==> config.mk <==
export PLATFORM = asap7
export DESIGN_NAME = multicycle_control_fsm_flat
export DESIGN_NICKNAME = d
export VERILOG_FILES = /design/src/rtl/multicycle_control_fsm_if.sv /design/src/rtl/multicycle_control_fsm.sv /design/src/flat_wrapper.sv
export SDC_FILE = /design/constraint.sdc
export NUM_CORES = 1
export LEC_CHECK = 0
export BUFFER_PORTS_ARGS = -buffer_cell BUFx2_ASAP7_75t_R
export CELL_PAD_IN_SITES_DETAIL_PLACEMENT = 0
export CELL_PAD_IN_SITES_GLOBAL_PLACEMENT = 1
export CORE_ASPECT_RATIO = 1.5
export CORE_MARGIN = 0.75
export CORE_UTILIZATION = 42
export CORNER = WC
export CTS_CLUSTER_DIAMETER = 25
export DETAILED_ROUTE_END_ITERATION = 7
export GPL_TIMING_DRIVEN = 0
export PLACE_DENSITY = 0.81
export SLEW_MARGIN = 20
export SYNTH_ARGS = -nofsm -noshare
export SYNTH_HDL_FRONTEND = slang
export SYNTH_SLANG_ARGS = --single-unit
export TNS_END_PERCENT = 100
==> constraint.sdc <==
# times in ps, capacitances in fF
create_clock -name clk -period 420 [get_ports clk]
set_input_delay 21 -clock clk [delete_from_list [all_inputs] [get_ports clk]]
set_output_delay 21 -clock clk [all_outputs]
set_load 1 [all_outputs]
==> src/rtl/multicycle_control_fsm_if.sv <==
// Control-side bundle between the multi-cycle sequencer, the instruction register,
// the instruction/data memories and the datapath enables.
interface multicycle_control_fsm_if;
  // Inputs to the sequencer
  logic [6:0] Opcode;
  logic       imem_ack;
  logic       dmem_ack;
  // Memory requests
  logic       imem_req;
  logic       MemRead;
  logic       MemWrite;
  // Datapath enables and selects
  logic       IRWrite;
  logic       PCWrite;
  logic       ALUSrc;
  logic [1:0] ALUOp;
  logic       MemtoReg;
  logic       RegWrite;
  // Status
  logic       illegal_instr;
  logic       mem_fault;
  logic [2:0] state;

  // Sequencer side
  modport master (
    input  Opcode, imem_ack, dmem_ack,
    output imem_req, MemRead, MemWrite, IRWrite, PCWrite, ALUSrc, ALUOp,
           MemtoReg, RegWrite, illegal_instr, mem_fault, state
  );

  // Datapath / memory side
  modport slave (
    output Opcode, imem_ack, dmem_ack,
    input  imem_req, MemRead, MemWrite, IRWrite, PCWrite, ALUSrc, ALUOp,
           MemtoReg, RegWrite, illegal_instr, mem_fault, state
  );
endinterface

==> src/rtl/multicycle_control_fsm.sv <==
// Sequencing controller for the multi-cycle RV32I datapath (R-type, I-type ALU, load, store).
// Walks FETCH/DECODE/EXEC/MEM/WB, handshakes with instruction and data memory, and aborts a
// memory request that waits TIMEOUT cycles without an ack.
module multicycle_control_fsm #(
  parameter int unsigned TIMEOUT  = 255,
  parameter int unsigned TO_WIDTH = 8
) (
  input logic                      clk,
  input logic                      rst,
  multicycle_control_fsm_if.master bus
);

  // State encoding is visible on the state output, so it is fixed.
  localparam logic [2:0] FETCH  = 3'd0;
  localparam logic [2:0] DECODE = 3'd1;
  localparam logic [2:0] EXEC   = 3'd2;
  localparam logic [2:0] MEM    = 3'd3;
  localparam logic [2:0] WB     = 3'd4;

  localparam logic [6:0] OP_R  = 7'b0110011;
  localparam logic [6:0] OP_I  = 7'b0010011;
  localparam logic [6:0] OP_LD = 7'b0000011;
  localparam logic [6:0] OP_ST = 7'b0100011;

  localparam logic [1:0] ALUOP_ADD = 2'b00;
  localparam logic [1:0] ALUOP_MEM = 2'b01;
  localparam logic [1:0] ALUOP_R   = 2'b10;

  localparam logic [TO_WIDTH-1:0] WAIT_LAST = TO_WIDTH'(TIMEOUT - 1);

  logic [2:0]          state_q, state_d;
  logic [6:0]          op_q, op_d;
  logic [TO_WIDTH-1:0] wait_cnt_q, wait_cnt_d;

  // Instruction class of the latched opcode
  logic is_r, is_i, is_ld, is_st;
  // Legality of the opcode presented during DECODE
  logic opcode_legal;
  logic timeout_hit;

  // Raw (ungated) outputs
  logic       imem_req_raw;
  logic       mem_read_raw;
  logic       mem_write_raw;
  logic       ir_write_raw;
  logic       alu_src_raw;
  logic [1:0] alu_op_raw;
  logic       mem_to_reg_raw;
  logic       reg_write_raw;
  logic       illegal_raw;
  logic       fault_raw;

  // ALU controls that EXEC drives and WB holds
  logic       exe_alu_src;
  logic [1:0] exe_alu_op;

  assign is_r  = (op_q == OP_R);
  assign is_i  = (op_q == OP_I);
  assign is_ld = (op_q == OP_LD);
  assign is_st = (op_q == OP_ST);

  assign opcode_legal = (bus.Opcode == OP_R)  || (bus.Opcode == OP_I) ||
                        (bus.Opcode == OP_LD) || (bus.Opcode == OP_ST);

  assign timeout_hit = (wait_cnt_q == WAIT_LAST);

  // ALU source/operation selected by instruction class
  always_comb begin
    exe_alu_src = 1'b1;
    exe_alu_op  = ALUOP_MEM;
    if (is_r) begin
      exe_alu_src = 1'b0;
      exe_alu_op  = ALUOP_R;
    end else if (is_i) begin
      exe_alu_src = 1'b1;
      exe_alu_op  = ALUOP_ADD;
    end
  end

  // Next state, opcode latch, wait counter and the handshake-driven pulses
  always_comb begin
    state_d      = state_q;
    op_d         = op_q;
    wait_cnt_d   = '0;
    ir_write_raw = 1'b0;
    illegal_raw  = 1'b0;
    fault_raw    = 1'b0;
    case (state_q)
      FETCH: begin
        // An ack always beats a simultaneous timeout.
        if (bus.imem_ack) begin
          ir_write_raw = 1'b1;
          state_d      = DECODE;
        end else if (timeout_hit) begin
          // Abandon the fetch; re-entering FETCH refetches the same PC.
          fault_raw = 1'b1;
          state_d   = FETCH;
        end else begin
          wait_cnt_d = wait_cnt_q + TO_WIDTH'(1);
        end
      end
      DECODE: begin
        op_d = bus.Opcode;
        if (opcode_legal) begin
          state_d = EXEC;
        end else begin
          illegal_raw = 1'b1;
          state_d     = FETCH;
        end
      end
      EXEC: begin
        if (is_r || is_i) begin
          state_d = WB;
        end else if (is_ld || is_st) begin
          state_d = MEM;
        end else begin
          state_d = FETCH;
        end
      end
      MEM: begin
        if (bus.dmem_ack) begin
          state_d = is_ld ? WB : FETCH;
        end else if (timeout_hit) begin
          fault_raw = 1'b1;
          state_d   = FETCH;
        end else begin
          wait_cnt_d = wait_cnt_q + TO_WIDTH'(1);
        end
      end
      WB: begin
        state_d = FETCH;
      end
      default: begin
        state_d = FETCH;
      end
    endcase
  end

  // Moore decode of state and latched opcode
  always_comb begin
    imem_req_raw   = 1'b0;
    mem_read_raw   = 1'b0;
    mem_write_raw  = 1'b0;
    alu_src_raw    = 1'b0;
    alu_op_raw     = 2'b00;
    mem_to_reg_raw = 1'b0;
    reg_write_raw  = 1'b0;
    case (state_q)
      FETCH: begin
        imem_req_raw = 1'b1;
      end
      EXEC: begin
        alu_src_raw = exe_alu_src;
        alu_op_raw  = exe_alu_op;
      end
      MEM: begin
        alu_src_raw   = 1'b1;
        alu_op_raw    = ALUOP_MEM;
        mem_read_raw  = is_ld;
        mem_write_raw = is_st;
      end
      WB: begin
        alu_src_raw    = exe_alu_src;
        alu_op_raw     = exe_alu_op;
        reg_write_raw  = 1'b1;
        mem_to_reg_raw = is_ld;
      end
      default: begin
      end
    endcase
  end

  // State registers; reset abandons any instruction in flight
  always_ff @(posedge clk or posedge rst) begin
    if (rst) begin
      state_q    <= FETCH;
      op_q       <= '0;
      wait_cnt_q <= '0;
    end else begin
      state_q    <= state_d;
      op_q       <= op_d;
      wait_cnt_q <= wait_cnt_d;
    end
  end

  // Every output is forced low while reset is held, so a request or write
  // enable drops in the same cycle reset rises.
  assign bus.imem_req      = ~rst & imem_req_raw;
  assign bus.IRWrite       = ~rst & ir_write_raw;
  assign bus.PCWrite       = ~rst & ir_write_raw;
  assign bus.ALUSrc        = ~rst & alu_src_raw;
  assign bus.ALUOp         = rst ? 2'b00 : alu_op_raw;
  assign bus.MemRead       = ~rst & mem_read_raw;
  assign bus.MemWrite      = ~rst & mem_write_raw;
  assign bus.MemtoReg      = ~rst & mem_to_reg_raw;
  assign bus.RegWrite      = ~rst & reg_write_raw;
  assign bus.illegal_instr = ~rst & illegal_raw;
  assign bus.mem_fault     = ~rst & fault_raw;
  assign bus.state         = rst ? FETCH : state_q;

endmodule

==> src/flat_wrapper.sv <==
// flat-port wrapper written by rule: the top's interface ports become plain ports
module multicycle_control_fsm_flat 
#(
  parameter int unsigned TIMEOUT  = 255,
  parameter int unsigned TO_WIDTH = 8
)
  (clk, rst, bus_Opcode, bus_imem_ack, bus_dmem_ack, bus_imem_req, bus_MemRead, bus_MemWrite, bus_IRWrite, bus_PCWrite, bus_ALUSrc, bus_ALUOp, bus_MemtoReg, bus_RegWrite, bus_illegal_instr, bus_mem_fault, bus_state);
  multicycle_control_fsm_if bus_i ();
  input logic clk;
  input logic rst;
  input wire logic [$bits(bus_i.Opcode)-1:0] bus_Opcode;
  input wire logic [$bits(bus_i.imem_ack)-1:0] bus_imem_ack;
  input wire logic [$bits(bus_i.dmem_ack)-1:0] bus_dmem_ack;
  output wire logic [$bits(bus_i.imem_req)-1:0] bus_imem_req;
  output wire logic [$bits(bus_i.MemRead)-1:0] bus_MemRead;
  output wire logic [$bits(bus_i.MemWrite)-1:0] bus_MemWrite;
  output wire logic [$bits(bus_i.IRWrite)-1:0] bus_IRWrite;
  output wire logic [$bits(bus_i.PCWrite)-1:0] bus_PCWrite;
  output wire logic [$bits(bus_i.ALUSrc)-1:0] bus_ALUSrc;
  output wire logic [$bits(bus_i.ALUOp)-1:0] bus_ALUOp;
  output wire logic [$bits(bus_i.MemtoReg)-1:0] bus_MemtoReg;
  output wire logic [$bits(bus_i.RegWrite)-1:0] bus_RegWrite;
  output wire logic [$bits(bus_i.illegal_instr)-1:0] bus_illegal_instr;
  output wire logic [$bits(bus_i.mem_fault)-1:0] bus_mem_fault;
  output wire logic [$bits(bus_i.state)-1:0] bus_state;
  assign bus_i.Opcode = bus_Opcode;
  assign bus_i.imem_ack = bus_imem_ack;
  assign bus_i.dmem_ack = bus_dmem_ack;
  assign bus_imem_req = bus_i.imem_req;
  assign bus_MemRead = bus_i.MemRead;
  assign bus_MemWrite = bus_i.MemWrite;
  assign bus_IRWrite = bus_i.IRWrite;
  assign bus_PCWrite = bus_i.PCWrite;
  assign bus_ALUSrc = bus_i.ALUSrc;
  assign bus_ALUOp = bus_i.ALUOp;
  assign bus_MemtoReg = bus_i.MemtoReg;
  assign bus_RegWrite = bus_i.RegWrite;
  assign bus_illegal_instr = bus_i.illegal_instr;
  assign bus_mem_fault = bus_i.mem_fault;
  assign bus_state = bus_i.state;
  multicycle_control_fsm #(.TIMEOUT(TIMEOUT), .TO_WIDTH(TO_WIDTH)) u_core (.clk(clk), .rst(rst), .bus(bus_i));
endmodule
After elaboration in Yosys (flattened, before gate mapping)
Index checks and enable logic that the tools add are counted.
{"block": "op_classes", "addsub": 1, "eq_ne": 13, "mux": 32, "n_bitwise": 10, "n_reduce_logical": 7}
{"cell": "$eq 7x6->1 const B", "count": 4}
{"cell": "$mux 8", "count": 3}
{"cell": "$mux 3", "count": 6}
{"cell": "$pmux 8 s2", "count": 1}
{"cell": "$eq 7x2->1 const B", "count": 2}
{"cell": "$eq 7x5->1 const B", "count": 2}
{"cell": "$mux 1", "count": 14}
{"cell": "$pmux 3 s4", "count": 1}
{"cell": "$and 1x1->1", "count": 9}
{"cell": "$add 8x1->8 const B", "count": 1}
{"cell": "$eq 8x8->1 const B", "count": 1}
{"cell": "$mux 2", "count": 4}
{"cell": "$eq 3x2->1 const B", "count": 2}
{"cell": "$logic_or 1x1->1", "count": 5}
{"cell": "$pmux 1 s2", "count": 2}
{"cell": "$pmux 2 s2", "count": 1}
{"cell": "$eq 3x1->1 const B", "count": 1}
{"cell": "$eq 3x3->1 const B", "count": 1}
{"cell": "$logic_not 3->1", "count": 1}
{"cell": "$reduce_or 2->1", "count": 1}
{"cell": "$not 1->1", "count": 1}
{"block": "totals", "regBits": 18, "in_bits": 11, "out_inout_bits": 15}

Depth between registers and ports, before layout
Gate-level depths: netlist of run 1.
{"block": "logic_depth", "word_depth": 7, "ltp_mapped": 6, "mapped_depth_nobuf": 4}

Worst setup path before layout of run 1
OpenSTA, ideal clock, no wires.
{"block": "synth_path", "path_type": "flip-flop to flip-flop", "start": "reg u_core.wait_cnt_q[0]", "end": "reg u_core.wait_cnt_q[7]", "setup_ps": 33.3, "t_arrival_ps": 346.4, "slack_ps": 40.3, "path_stages_with_launch": 5, "path_buffers": 0, "synth_period_minus_slack_ps": 379.7, "path_cell_list": "DFFASRHQNx1 > OR4x2 > OR4x1 > XOR2x2 > AND2x4"}
{"block": "synth_between", "elab_chain_len": 4}
{"element": "start, declared", "line_no": "multicycle_control_fsm.sv:33", "rtl": "logic [TO_WIDTH-1:0] wait_cnt_q, wait_cnt_d;"}
{"element": "start signal, assigned", "line_no": "multicycle_control_fsm.sv:182", "rtl": "wait_cnt_q <= wait_cnt_d;"}
{"element": "$add 8x1->8 or $eq 8x8->1 (tied branches)", "line_no": "multicycle_control_fsm.sv:99, multicycle_control_fsm.sv:127, multicycle_control_fsm.sv:65"}
{"element": "$mux 8 *", "line_no": "multicycle_control_fsm.sv:94, multicycle_control_fsm.sv:123"}
{"element": "$mux 8 (on tied branches)", "line_no": "multicycle_control_fsm.sv:121, multicycle_control_fsm.sv:91"}
{"element": "$pmux 8 s2 *", "line_no": "multicycle_control_fsm.sv:88", "rtl": "case (state_q)"}
{"element": "net u_core.wait_cnt_d[7]", "line_no": "multicycle_control_fsm.sv:33"}
The timed path passes the listed nets; every way through them passes the cells marked *.
A chain may end at the register's enable or synchronous reset.

Worst setup path after layout of run 1
{"block": "layout_path", "start": "reg u_core.wait_cnt_q[4]", "end": "out bus_mem_fault"}
{"block": "layout_between", "elab_chain_len": 5}
{"element": "$eq 8x8->1 *", "line_no": "multicycle_control_fsm.sv:65", "rtl": "assign timeout_hit = (wait_cnt_q == WAIT_LAST);"}
{"element": "$mux 1 *", "line_no": "multicycle_control_fsm.sv:94, multicycle_control_fsm.sv:123"}
{"element": "$mux 1 (on tied branches)", "line_no": "multicycle_control_fsm.sv:121, multicycle_control_fsm.sv:91"}
{"element": "$pmux 1 s2 *", "line_no": "multicycle_control_fsm.sv:88"}
{"element": "$and 1x1->1 *", "line_no": "multicycle_control_fsm.sv:198", "rtl": "assign bus.mem_fault = ~rst & fault_raw;"}
{"element": "end, declared", "line_no": "flat_wrapper.sv:24", "rtl": "output wire logic [$bits(bus_i.mem_fault)-1:0] bus_mem_fault;"}
Every way passes the cells marked *; elsewhere a longest branch is shown, timed or not.

==> results of run 1 <==
## Yosys cell counts (all sizes together)
| cell type | instances |
|---|---|
| AND2 | 7 |
| OA21 | 9 |
| OR5 | 2 |
| TIEHI | 1 |
| NOR2 | 6 |
| NAND2 | 12 |
| XOR2 | 2 |
| DFFASRHQN | 18 |
| OA211 | 1 |
| AND4 | 3 |
| OR3 | 5 |
| INV | 13 |
| OAI21 | 2 |
| OR2 | 3 |
| AO32 | 1 |
| AND5 | 1 |
| BUF | 7 |
| AO21 | 4 |
| AND3 | 16 |
| OR4 | 5 |
## cell families (layout without fill, tap and decap cells)
| group | after synthesis | in the layout | synth area share, % |
|---|---|---|---|
| simple gates | 60 | 60 | 35.7 |
| buf+inv | 20 | 69 | 7.43 |
| flops | 18 | 18 | 43.5 |
| compound gates | 17 | 17 | 11.0 |
| xor+xnor | 2 | 2 | 2.04 |
| other cells | 1 | 18 | 0.279 |
## timing repair
| item | 4_1_cts | 5_1_grt |
|---|---|---|
| gates resized for setup | 4 | 2 |
| setup endpoints to repair | 2 | 7 |
| setup buffers | 10 | 4 |
| hold buffers | 7 | 1 |
| pin swaps | 4 | 2 |
| endpoints found under the hold margin | 24 | 1 |
## power breakdown
part	internal (W)	switching (W)	leakage, nW
Clock	0.0000120	0.0000124	6.13
Sequential	0.0000315	0.00000238	39.3
Combinational	0.0000105	0.0000103	202
## worst max-delay path: cells and delay by family (launching register included)
family                 cells  cell delay [ps]
buffers and inverters      2               36
and+or+nand+nor            3              210
DFF                        1              103
## area by class of cell
type | instances | area (um^2)
Tap cell | 54 | 1.57
Buffer | 6 | 0.554
Timing Repair Buffer | 46 | 3.44
Tie cell | 18 | 0.787
Sequential cell | 18 | 6.82
Inverter | 13 | 0.642
Clock buffer | 4 | 0.394
Fill cell | 232 | 14.2
Multi-Input combinational cell | 79 | 7.84
## through the flow
stage	TNS, ps	hold slack [ps]
after floorplan	0	31.6
after global placement	0	63.6
after detailed placement	0	63.7
after CTS	-20.2	0.383
after global routing	-40.1	0.261
final	-17.0	2.96
## worst paths after layout
path                                       from                   end  slack, ps  cells after the start
setup / recovery           u_core.wait_cnt_q[4]         bus_mem_fault        -17                      5
setup reg to reg           u_core.wait_cnt_q[1]  u_core.wait_cnt_q[7]          2                      5
min in group asynchronous                   rst  u_core.wait_cnt_q[2]         16                      3
hold / removal                    bus_Opcode[5]        u_core.op_q[5]          3                      3
max in group asynchronous                   rst        u_core.op_q[4]        361                      3
hold reg to reg            u_core.wait_cnt_q[3]  u_core.wait_cnt_q[3]        112                      2
## sequential cells by signal (all words and copies together) (netlist names)
signal             flops
u_core.op_q            7
u_core.state_q         3
u_core.wait_cnt_q      8
## per-layer routing
layer	vias up	GRT usage, %
M5	0	3.22
M6	0	0
M2	666	14.7
M3	59	17.4
M7	-	0
M1	512	-
M4	16	1.69
==> flow_metrics.py, run 1 <==
metrics = {
    "clocking": {
        "cts_root_buf": "BUFx2",
        "numClockSinks": 18,
        "cts_tree": "built",
        "clk_pin_slew_ps": 50,
        "cts_buffers": 3,
        "clock_path_buffers": 2,
        "htreeDepth": 1,
        "clk_latency_ps": 67,
    },
    "drt": {
        "first_pass_iters": 3,
        "drc": 0,
        "wl_m2_um": 109,
        "drt_iter0_markers": 35,
        "highest-signal-layer": "M5",
        "num_vias": 1253,
        "m4_length_um": 23,
        "m3_length_um": 178,
        "ant_nets": 0,
        "wirelength_um": 329,
        "vias_per_cell": 5.26,
        "wire_per_inst_um": 1.38,
    },
    "die": {
        "die_w_um": 6.49,
        "die_height_um": 8.99,
        "rows": 27,
        "die_area_um2": 58.4,
        "core_area_um2": 36.2,
        "pin_count": 26,
        "initial_core_util_pct": 43.4,
    },
    "global_routing": {
        "overflow": 0,
        "grt_pass1_vias": 1268,
        "grt_pass1_wl_um": 569,
        "groute.usage.overall_pct": 7.67,
        "grt_start_max_net_pins": 23,
    },
    "sta": {
        "period_share_pct": 104,
        "timing.final.crit_period_ps": 437,
        "final_hold_viol_count": 0,
        "finClkSkew_ps": 5.98,
        "setup_ws_ps": -17.0,
        "setup_viol": 1,
        "fmax_mhz": 2290,
        "rsz0062_at_grt": "yes",
        "worst_pin_slew_ps": 140,
        "maxSlewViolCount": 0,
        "maxSlewHeadroom_pct": 56.2,
    },
    "critical_path": {
        "end_kind": "primary output",
        "worstPathRequired_ps": 399,
        "arrival_ps": 416,
        "slowest_stage": "DFFASRHQNx1",
        "critPathMaxStageDelay_ps": 103,
        "cp_max_fo": 2,
        "start_kind": "register",
        "path_class": "register to primary output",
        "cp_cell_sequence": "OR4x1 > OR5x1 > OR4x2 > INVx3 > BUFx6f",
    },
    "cells_and_area": {
        "drive_gt1_share_pct": 47.3,
        "final_cell_mix": "BUFx2, DFFASRHQNx1, TIEHIx1",
        "final_common_cell": "BUFx2",
        "area_delta_synth_final_pct": 40.5,
        "diodes": 0,
        "fin_area_um2": 22.1,
        "final_cells": 238,
        "final_nets": 196,
        "finish.utilization_pct": 60.9,
    },
    "synthesis": {
        "yosysTopAreaCell": "DFFASRHQNx1",
        "synth_area_leaders": "DFFASRHQNx1, AND3x1, NAND2x1, OA21x2, AND2x2",
        "synth_cells": 118,
        "netlist.area_leader.share_pct": 43.5,
        "ys_warn_count": 1,
        "avgSynthCellArea_um2": 0.133,
        "ys_seq_area_share_pct": 43.5,
        "synth_area_um2": 15.7,
        "ys_types": 27,
        "ys_ff_latch": 18,
    },
    "placement": {
        "gp_congestion": 0.487,
        "hpwl_um": 240,
        "place_inst": 213,
        "portBuffers": 24,
        "place_ws_ps": 22.5,
        "postPlaceCellArea_um2": 19.8,
    },
    "hold_path": {
        "hp-class": "primary input to register",
    },
    "outcome": {
        "violations": "negative setup slack",
        "status": "complete, but fails checks",
    },
    "run": {
        "drv_cap": 0,
    },
    "power": {
        "p_per_area_mw_per_mm2": 3600,
        "power.total_w": 0.0000794,
        "ir_worst_vdd_uv": 1500,
        "p_leak_nw": 248,
    },
}
Note: power is estimated with default switching activity, not from simulation.
==> run 2: changes to the inputs <==
--- a/config.mk
+++ b/config.mk
@@ -10,12 +10,13 @@
 export CELL_PAD_IN_SITES_GLOBAL_PLACEMENT = 1
 export CORE_ASPECT_RATIO = 1.5
 export CORE_MARGIN = 0.75
-export CORE_UTILIZATION = 42
+export CORE_UTILIZATION = 47
 export CORNER = WC
-export CTS_CLUSTER_DIAMETER = 25
+export CTS_BUF_LIST = BUFx4_ASAP7_75t_R BUFx8_ASAP7_75t_R
+export CTS_CLUSTER_DIAMETER = 8
 export DETAILED_ROUTE_END_ITERATION = 7
 export GPL_TIMING_DRIVEN = 0
-export PLACE_DENSITY = 0.81
+export PLACE_DENSITY = 0.89
 export SLEW_MARGIN = 20
 export SYNTH_ARGS = -nofsm -noshare
 export SYNTH_HDL_FRONTEND = slang
==> constraint.sdc (replaced) <==
# times in ps, capacitances in fF
create_clock -name clk -period 560 [get_ports clk]
set_input_delay 28 -clock clk [delete_from_list [all_inputs] [get_ports clk]]
set_output_delay 28 -clock clk [all_outputs]
set_load 1 [all_outputs]
==> flow_metrics.py, run 2 (synthesis gave the netlist of run 1 again) <==
metrics = {
    "cells_and_area": {
        "regMostFlops": "u_core.wait_cnt_q",
        "nFillCells": 166,
        "final_nets": 184,
        "area_delta_synth_final_pct": 33.0,
        "final_common_cell": "BUFx2",
        "reg_top3": "u_core.wait_cnt_q x8, u_core.op_q x7, u_core.state_q x3",
        "finish.utilization_pct": 65.8,
        "diodes": 0,
        "drive_gt1_share_pct": 41.9,
        "final_cell_mix": "BUFx2, DFFASRHQNx1, TIEHIx1",
        "largest_reg_flops": 8,
    },
    "clocking": {
        "cts_tree": "built",
        "cts_buffers": 3,
        "clk_pin_slew_ps": 30,
        "cts_hold_buf": 7,
        "cts_root_buf": "BUFx4",
        "post_cts_resized": 0,
        "clk_latency_ps": 72,
        "cts_setup_buffers": 0,
        "clock_path_buffers": 2,
        "numClockSinks": 18,
        "htreeDepth": 1,
    },
    "die": {
        "initial_core_util_pct": 49.5,
        "die_height_um": 8.58,
        "die_area_um2": 53.4,
        "die_w_um": 6.22,
        "pin_count": 26,
        "rows": 25,
        "core_area_um2": 31.7,
    },
    "critical_path": {
        "end_kind": "primary output",
        "r2r_end": "u_core.wait_cnt_q[7]",
        "cp_cell_sequence": "OR4x1 > OR5x1 > OR4x2 > INVx3 > BUFx2",
        "reg2reg_slack_ps": 158,
        "worstPathRequired_ps": 532,
        "arrival_ps": 463,
        "reg2reg_from": "u_core.wait_cnt_q[1]",
        "start_kind": "register",
        "path_class": "register to primary output",
        "r2r_cells": 4,
        "cp_max_fo": 6,
        "critPathMaxStageDelay_ps": 127,
        "slowest_stage": "DFFASRHQNx1",
    },
    "sta": {
        "maxSlewHeadroom_pct": 67.0,
        "holdWs_ps": 9.68,
        "setup_viol": 0,
        "final_hold_viol_count": 0,
        "timing.final.crit_period_ps": 491,
        "worst_pin_slew_ps": 106,
        "period_share_pct": 87.7,
        "maxSlewViolCount": 0,
        "finClkSkew_ps": 3.55,
        "setup_tns_ps": 0,
        "rsz0062_at_grt": "no",
        "fmax_mhz": 2040,
    },
    "hold_path": {
        "min_from": "bus_Opcode[4]",
        "whs_endpoint": "u_core.op_q[4]",
        "holdPathStages": 3,
        "hp-class": "primary input to register",
    },
    "global_routing": {
        "grtUsagem4_pct": 1.88,
        "grt_start_max_net_pins": 11,
        "grt_pass1_vias": 1200,
        "overflow": 0,
        "grt_pass1_wl_um": 502,
        "grt-busiest-layer": "M3",
        "use_m3_pct": 15.8,
        "m2_usage_pct": 15.2,
        "groute.usage.overall_pct": 7.40,
    },
    "drt": {
        "ant_nets": 0,
        "first_pass_iters": 4,
        "vias_per_cell": 5.37,
        "m3_length_um": 158,
        "wl_m2_um": 101,
        "m4_length_um": 23,
        "num_vias": 1192,
        "wire_per_inst_um": 1.32,
        "drt_iter0_markers": 3,
        "wirelength_um": 294,
        "drc": 0,
    },
    "power": {
        "p_leak_nw": 226,
        "ir_worst_vdd_uv": 993,
        "p_per_area_mw_per_mm2": 2910,
    },
    "placement": {
        "portBuffers": 24,
        "hpwl_um": 241,
        "gp_congestion": 0.512,
    },
    "outcome": {
        "status": "complete, no violations",
    },
    "run": {
        "drv_cap": 0,
    },
}
## run 2: final cells by class
cell class                 instances  area, um^2  area share, %
inverter                          13       0.612           2.93
sequential                        18        6.82           32.7
buffer                             7       0.554           2.65
multi-input combinational         79        7.67           36.7
tap                               50        1.46           6.98
tie                               18       0.787           3.77
timing repair buffer              33        2.49           11.9
clock buffer                       4       0.481           2.30
## run 2: power by group
part	internal, W	switching [W]	total [W]
clock network	0.0000122	0.00000893	0.0000212
logic	0.00000671	0.00000665	0.0000135
registers	0.0000237	0.00000221	0.0000260
## run 2: metal layers
layer,part of all wire (%),vias to the layer above
M1,-,488
M3,54,64
M4,7.8,19
M6,0,0
M2,34,621
M5,3.4,0
M7,0,-
## run 2: through the flow
step,total power [W],area [um^2],std cells,setup WS [ps]
global route,0.0000632,20.9,222,60.0
CTS,0.0000610,20.9,222,69.5
finish,0.0000607,20.9,222,69.1
detailed placement,0.0000393,19.9,211,154
floorplan,0.0000360,16.4,135,180
global placement,0.0000388,19.7,209,156
## run 2: worst max-delay path by stage
stage	startpoint	endpoint	slack, ps
2_1_floorplan	u_core.wait_cnt_q[0]	u_core.wait_cnt_q[7]	180
3_3_place_gp	u_core.wait_cnt_q[1]	bus_mem_fault	156
3_5_place_dp	u_core.wait_cnt_q[1]	bus_mem_fault	154
4_1_cts	u_core.wait_cnt_q[1]	bus_mem_fault	69
5_1_grt	u_core.wait_cnt_q[1]	bus_mem_fault	60
6_report	u_core.wait_cnt_q[1]	bus_mem_fault	69
## run 2: worst max-delay path, delay by kind of cell, from the launching register on
family,cells,cell delay (ps)
buffers and inverters,2,38
DFF,1,127
and+or+nand+nor,3,224
==> run 3: changes to the inputs <==
--- a/config.mk
+++ b/config.mk
@@ -8,7 +8,6 @@
 export BUFFER_PORTS_ARGS = -buffer_cell BUFx2_ASAP7_75t_R
 export CELL_PAD_IN_SITES_DETAIL_PLACEMENT = 0
 export CELL_PAD_IN_SITES_GLOBAL_PLACEMENT = 1
-export CORE_ASPECT_RATIO = 1.5
 export CORE_MARGIN = 0.75
 export CORE_UTILIZATION = 47
 export CORNER = WC
==> flow_metrics.py, run 3 (synthesis gave the netlist of run 1 again) <==
metrics = {
    "placement": {
        "portBuffers": 24,
        "gp_congestion": 0.471,
        "hpwl_um": 226,
        "place_inst": 203,
        "postPlaceCellArea_um2": 19.7,
        "place_ws_ps": 158,
    },
    "outcome": {
        "status": "complete, no violations",
    },
    "drt": {
        "wire_per_inst_um": 1.36,
        "wirelength_um": 292,
        "drt_iter0_markers": 26,
        "ant_nets": 0,
        "first_pass_iters": 2,
        "num_vias": 1210,
        "drc": 0,
        "vias_per_cell": 5.65,
    },
    "cells_and_area": {
        "finish.utilization_pct": 63.8,
        "drive_gt1_share_pct": 41.9,
        "final_nets": 184,
        "fin_area_um2": 20.7,
        "reg_top3": "u_core.wait_cnt_q x8, u_core.op_q x7, u_core.state_q x3",
        "final_common_cell": "BUFx2",
        "largest_reg_flops": 8,
        "regMostFlops": "u_core.wait_cnt_q",
        "diodes": 0,
        "final_cell_mix": "BUFx2, DFFASRHQNx1, TIEHIx1",
        "area_delta_synth_final_pct": 31.8,
        "final_cells": 214,
        "nFillCells": 191,
    },
    "sta": {
        "rsz0062_at_grt": "no",
        "maxSlewHeadroom_pct": 70.2,
        "setup_viol": 0,
        "setup_tns_ps": 0,
        "timing.final.crit_period_ps": 487,
        "period_share_pct": 87.0,
        "final_hold_viol_count": 0,
        "maxSlewViolCount": 0,
        "worst_pin_slew_ps": 95.3,
        "fmax_mhz": 2050,
        "setup_ws_ps": 72.9,
        "finClkSkew_ps": 3.37,
    },
    "critical_path": {
        "r2r_cells": 4,
        "cp_max_fo": 6,
        "critPathMaxStageDelay_ps": 124,
        "reg2reg_slack_ps": 163,
        "arrival_ps": 459,
        "cp_top_family": "simple AND/OR/NAND/NOR gates",
        "slowest_stage": "DFFASRHQNx1",
        "start_kind": "register",
        "cp.depth": 5,
        "worstPathRequired_ps": 532,
        "end_kind": "primary output",
        "cp_cell_sequence": "OR4x1 > OR5x1 > OR4x2 > INVx3 > BUFx2",
        "path_class": "register to primary output",
        "worstPathBufferInverterCount": 2,
    },
    "power": {
        "p_leak_nw": 228,
        "p_per_area_mw_per_mm2": 2960,
        "ir_worst_vdd_uv": 1510,
    },
    "clocking": {
        "cts_root_buf": "BUFx4",
        "post_cts_resized": 0,
        "clk_latency_ps": 73,
        "cts_tree": "built",
        "cts_buffers": 3,
        "clock_path_buffers": 2,
        "numClockSinks": 18,
        "htreeDepth": 1,
        "clk_pin_slew_ps": 32,
    },
    "hold_path": {
        "hp-class": "primary input to register",
        "holdPathStages": 3,
    },
    "die": {
        "initial_core_util_pct": 48.4,
        "rows": 21,
        "pin_count": 26,
        "die_w_um": 7.28,
        "core_area_um2": 32.5,
        "die_area_um2": 53.0,
        "die_height_um": 7.28,
    },
    "global_routing": {
        "grt_pass1_wl_um": 497,
        "grt_start_max_net_pins": 11,
        "overflow": 0,
        "groute.usage.overall_pct": 7.42,
        "grt_pass1_vias": 1184,
    },
    "run": {
        "drv_cap": 0,
    },
}
[run 3: changes by cell type in the layout (fill, tap and decap cells not counted)]
cell    delta
BUFx6f     +1
BUFx3      -1
[run 3: repair_timing]
action / CTS / global route
hold buffers: 7 / 0
setup buffers: 0 / 0
endpoints found under the hold margin: 10 / 0
[run 3: area by class of cell]
class	instances	area, um^2	share of cell area [%]
Buffer	7	0.554	2.68
Clock buffer	4	0.481	2.32
Inverter	13	0.612	2.96
Multi-Input combinational cell	79	7.67	37.0
Sequential cell	18	6.82	33.0
Tap cell	42	1.22	5.92
Tie cell	18	0.787	3.80
Timing Repair Buffer	33	2.55	12.3
[run 3: worst register-to-register path, stage by stage (launching register included)]
cell and delay, ps:
DFFASRHQNx1 125, OR4x2 92, OR4x1 71, XOR2x2 56
AND2x4 26
[run 3: final timing paths]
path,start,endpoint
max in group asynchronous,rst,u_core.wait_cnt_q[4]
max,u_core.wait_cnt_q[1],bus_mem_fault
max reg2reg,u_core.wait_cnt_q[0],u_core.wait_cnt_q[7]
min reg2reg,u_core.op_q[0],u_core.op_q[0]
min in group asynchronous,rst,u_core.op_q[4]
min,bus_Opcode[4],u_core.op_q[4]
[run 3: metal layers]
metal  GRT usage (%)  wire length [um]
M2              15.5               113
M5              3.18                13
M3              15.8               146
M4              1.96                18
M7                 0                 0
M6                 0                 0
[run 3: metrics by stage]
| stage | total power [W] | hold slack (ps) |
|---|---|---|
| after detailed placement | 0.0000394 | 67.9 |
| after CTS | 0.0000614 | 7.67 |
| after global routing | 0.0000633 | 7.67 |
| after floorplan | 0.0000360 | 38.6 |
| final | 0.0000613 | 8.57 |
| after global placement | 0.0000387 | 70.6 |
[run 3: report_power, final]
part           internal [W]  total [W]  switching [W]
clock network     0.0000122  0.0000217     0.00000947
registers         0.0000237  0.0000260     0.00000222
logic            0.00000679  0.0000136     0.00000667
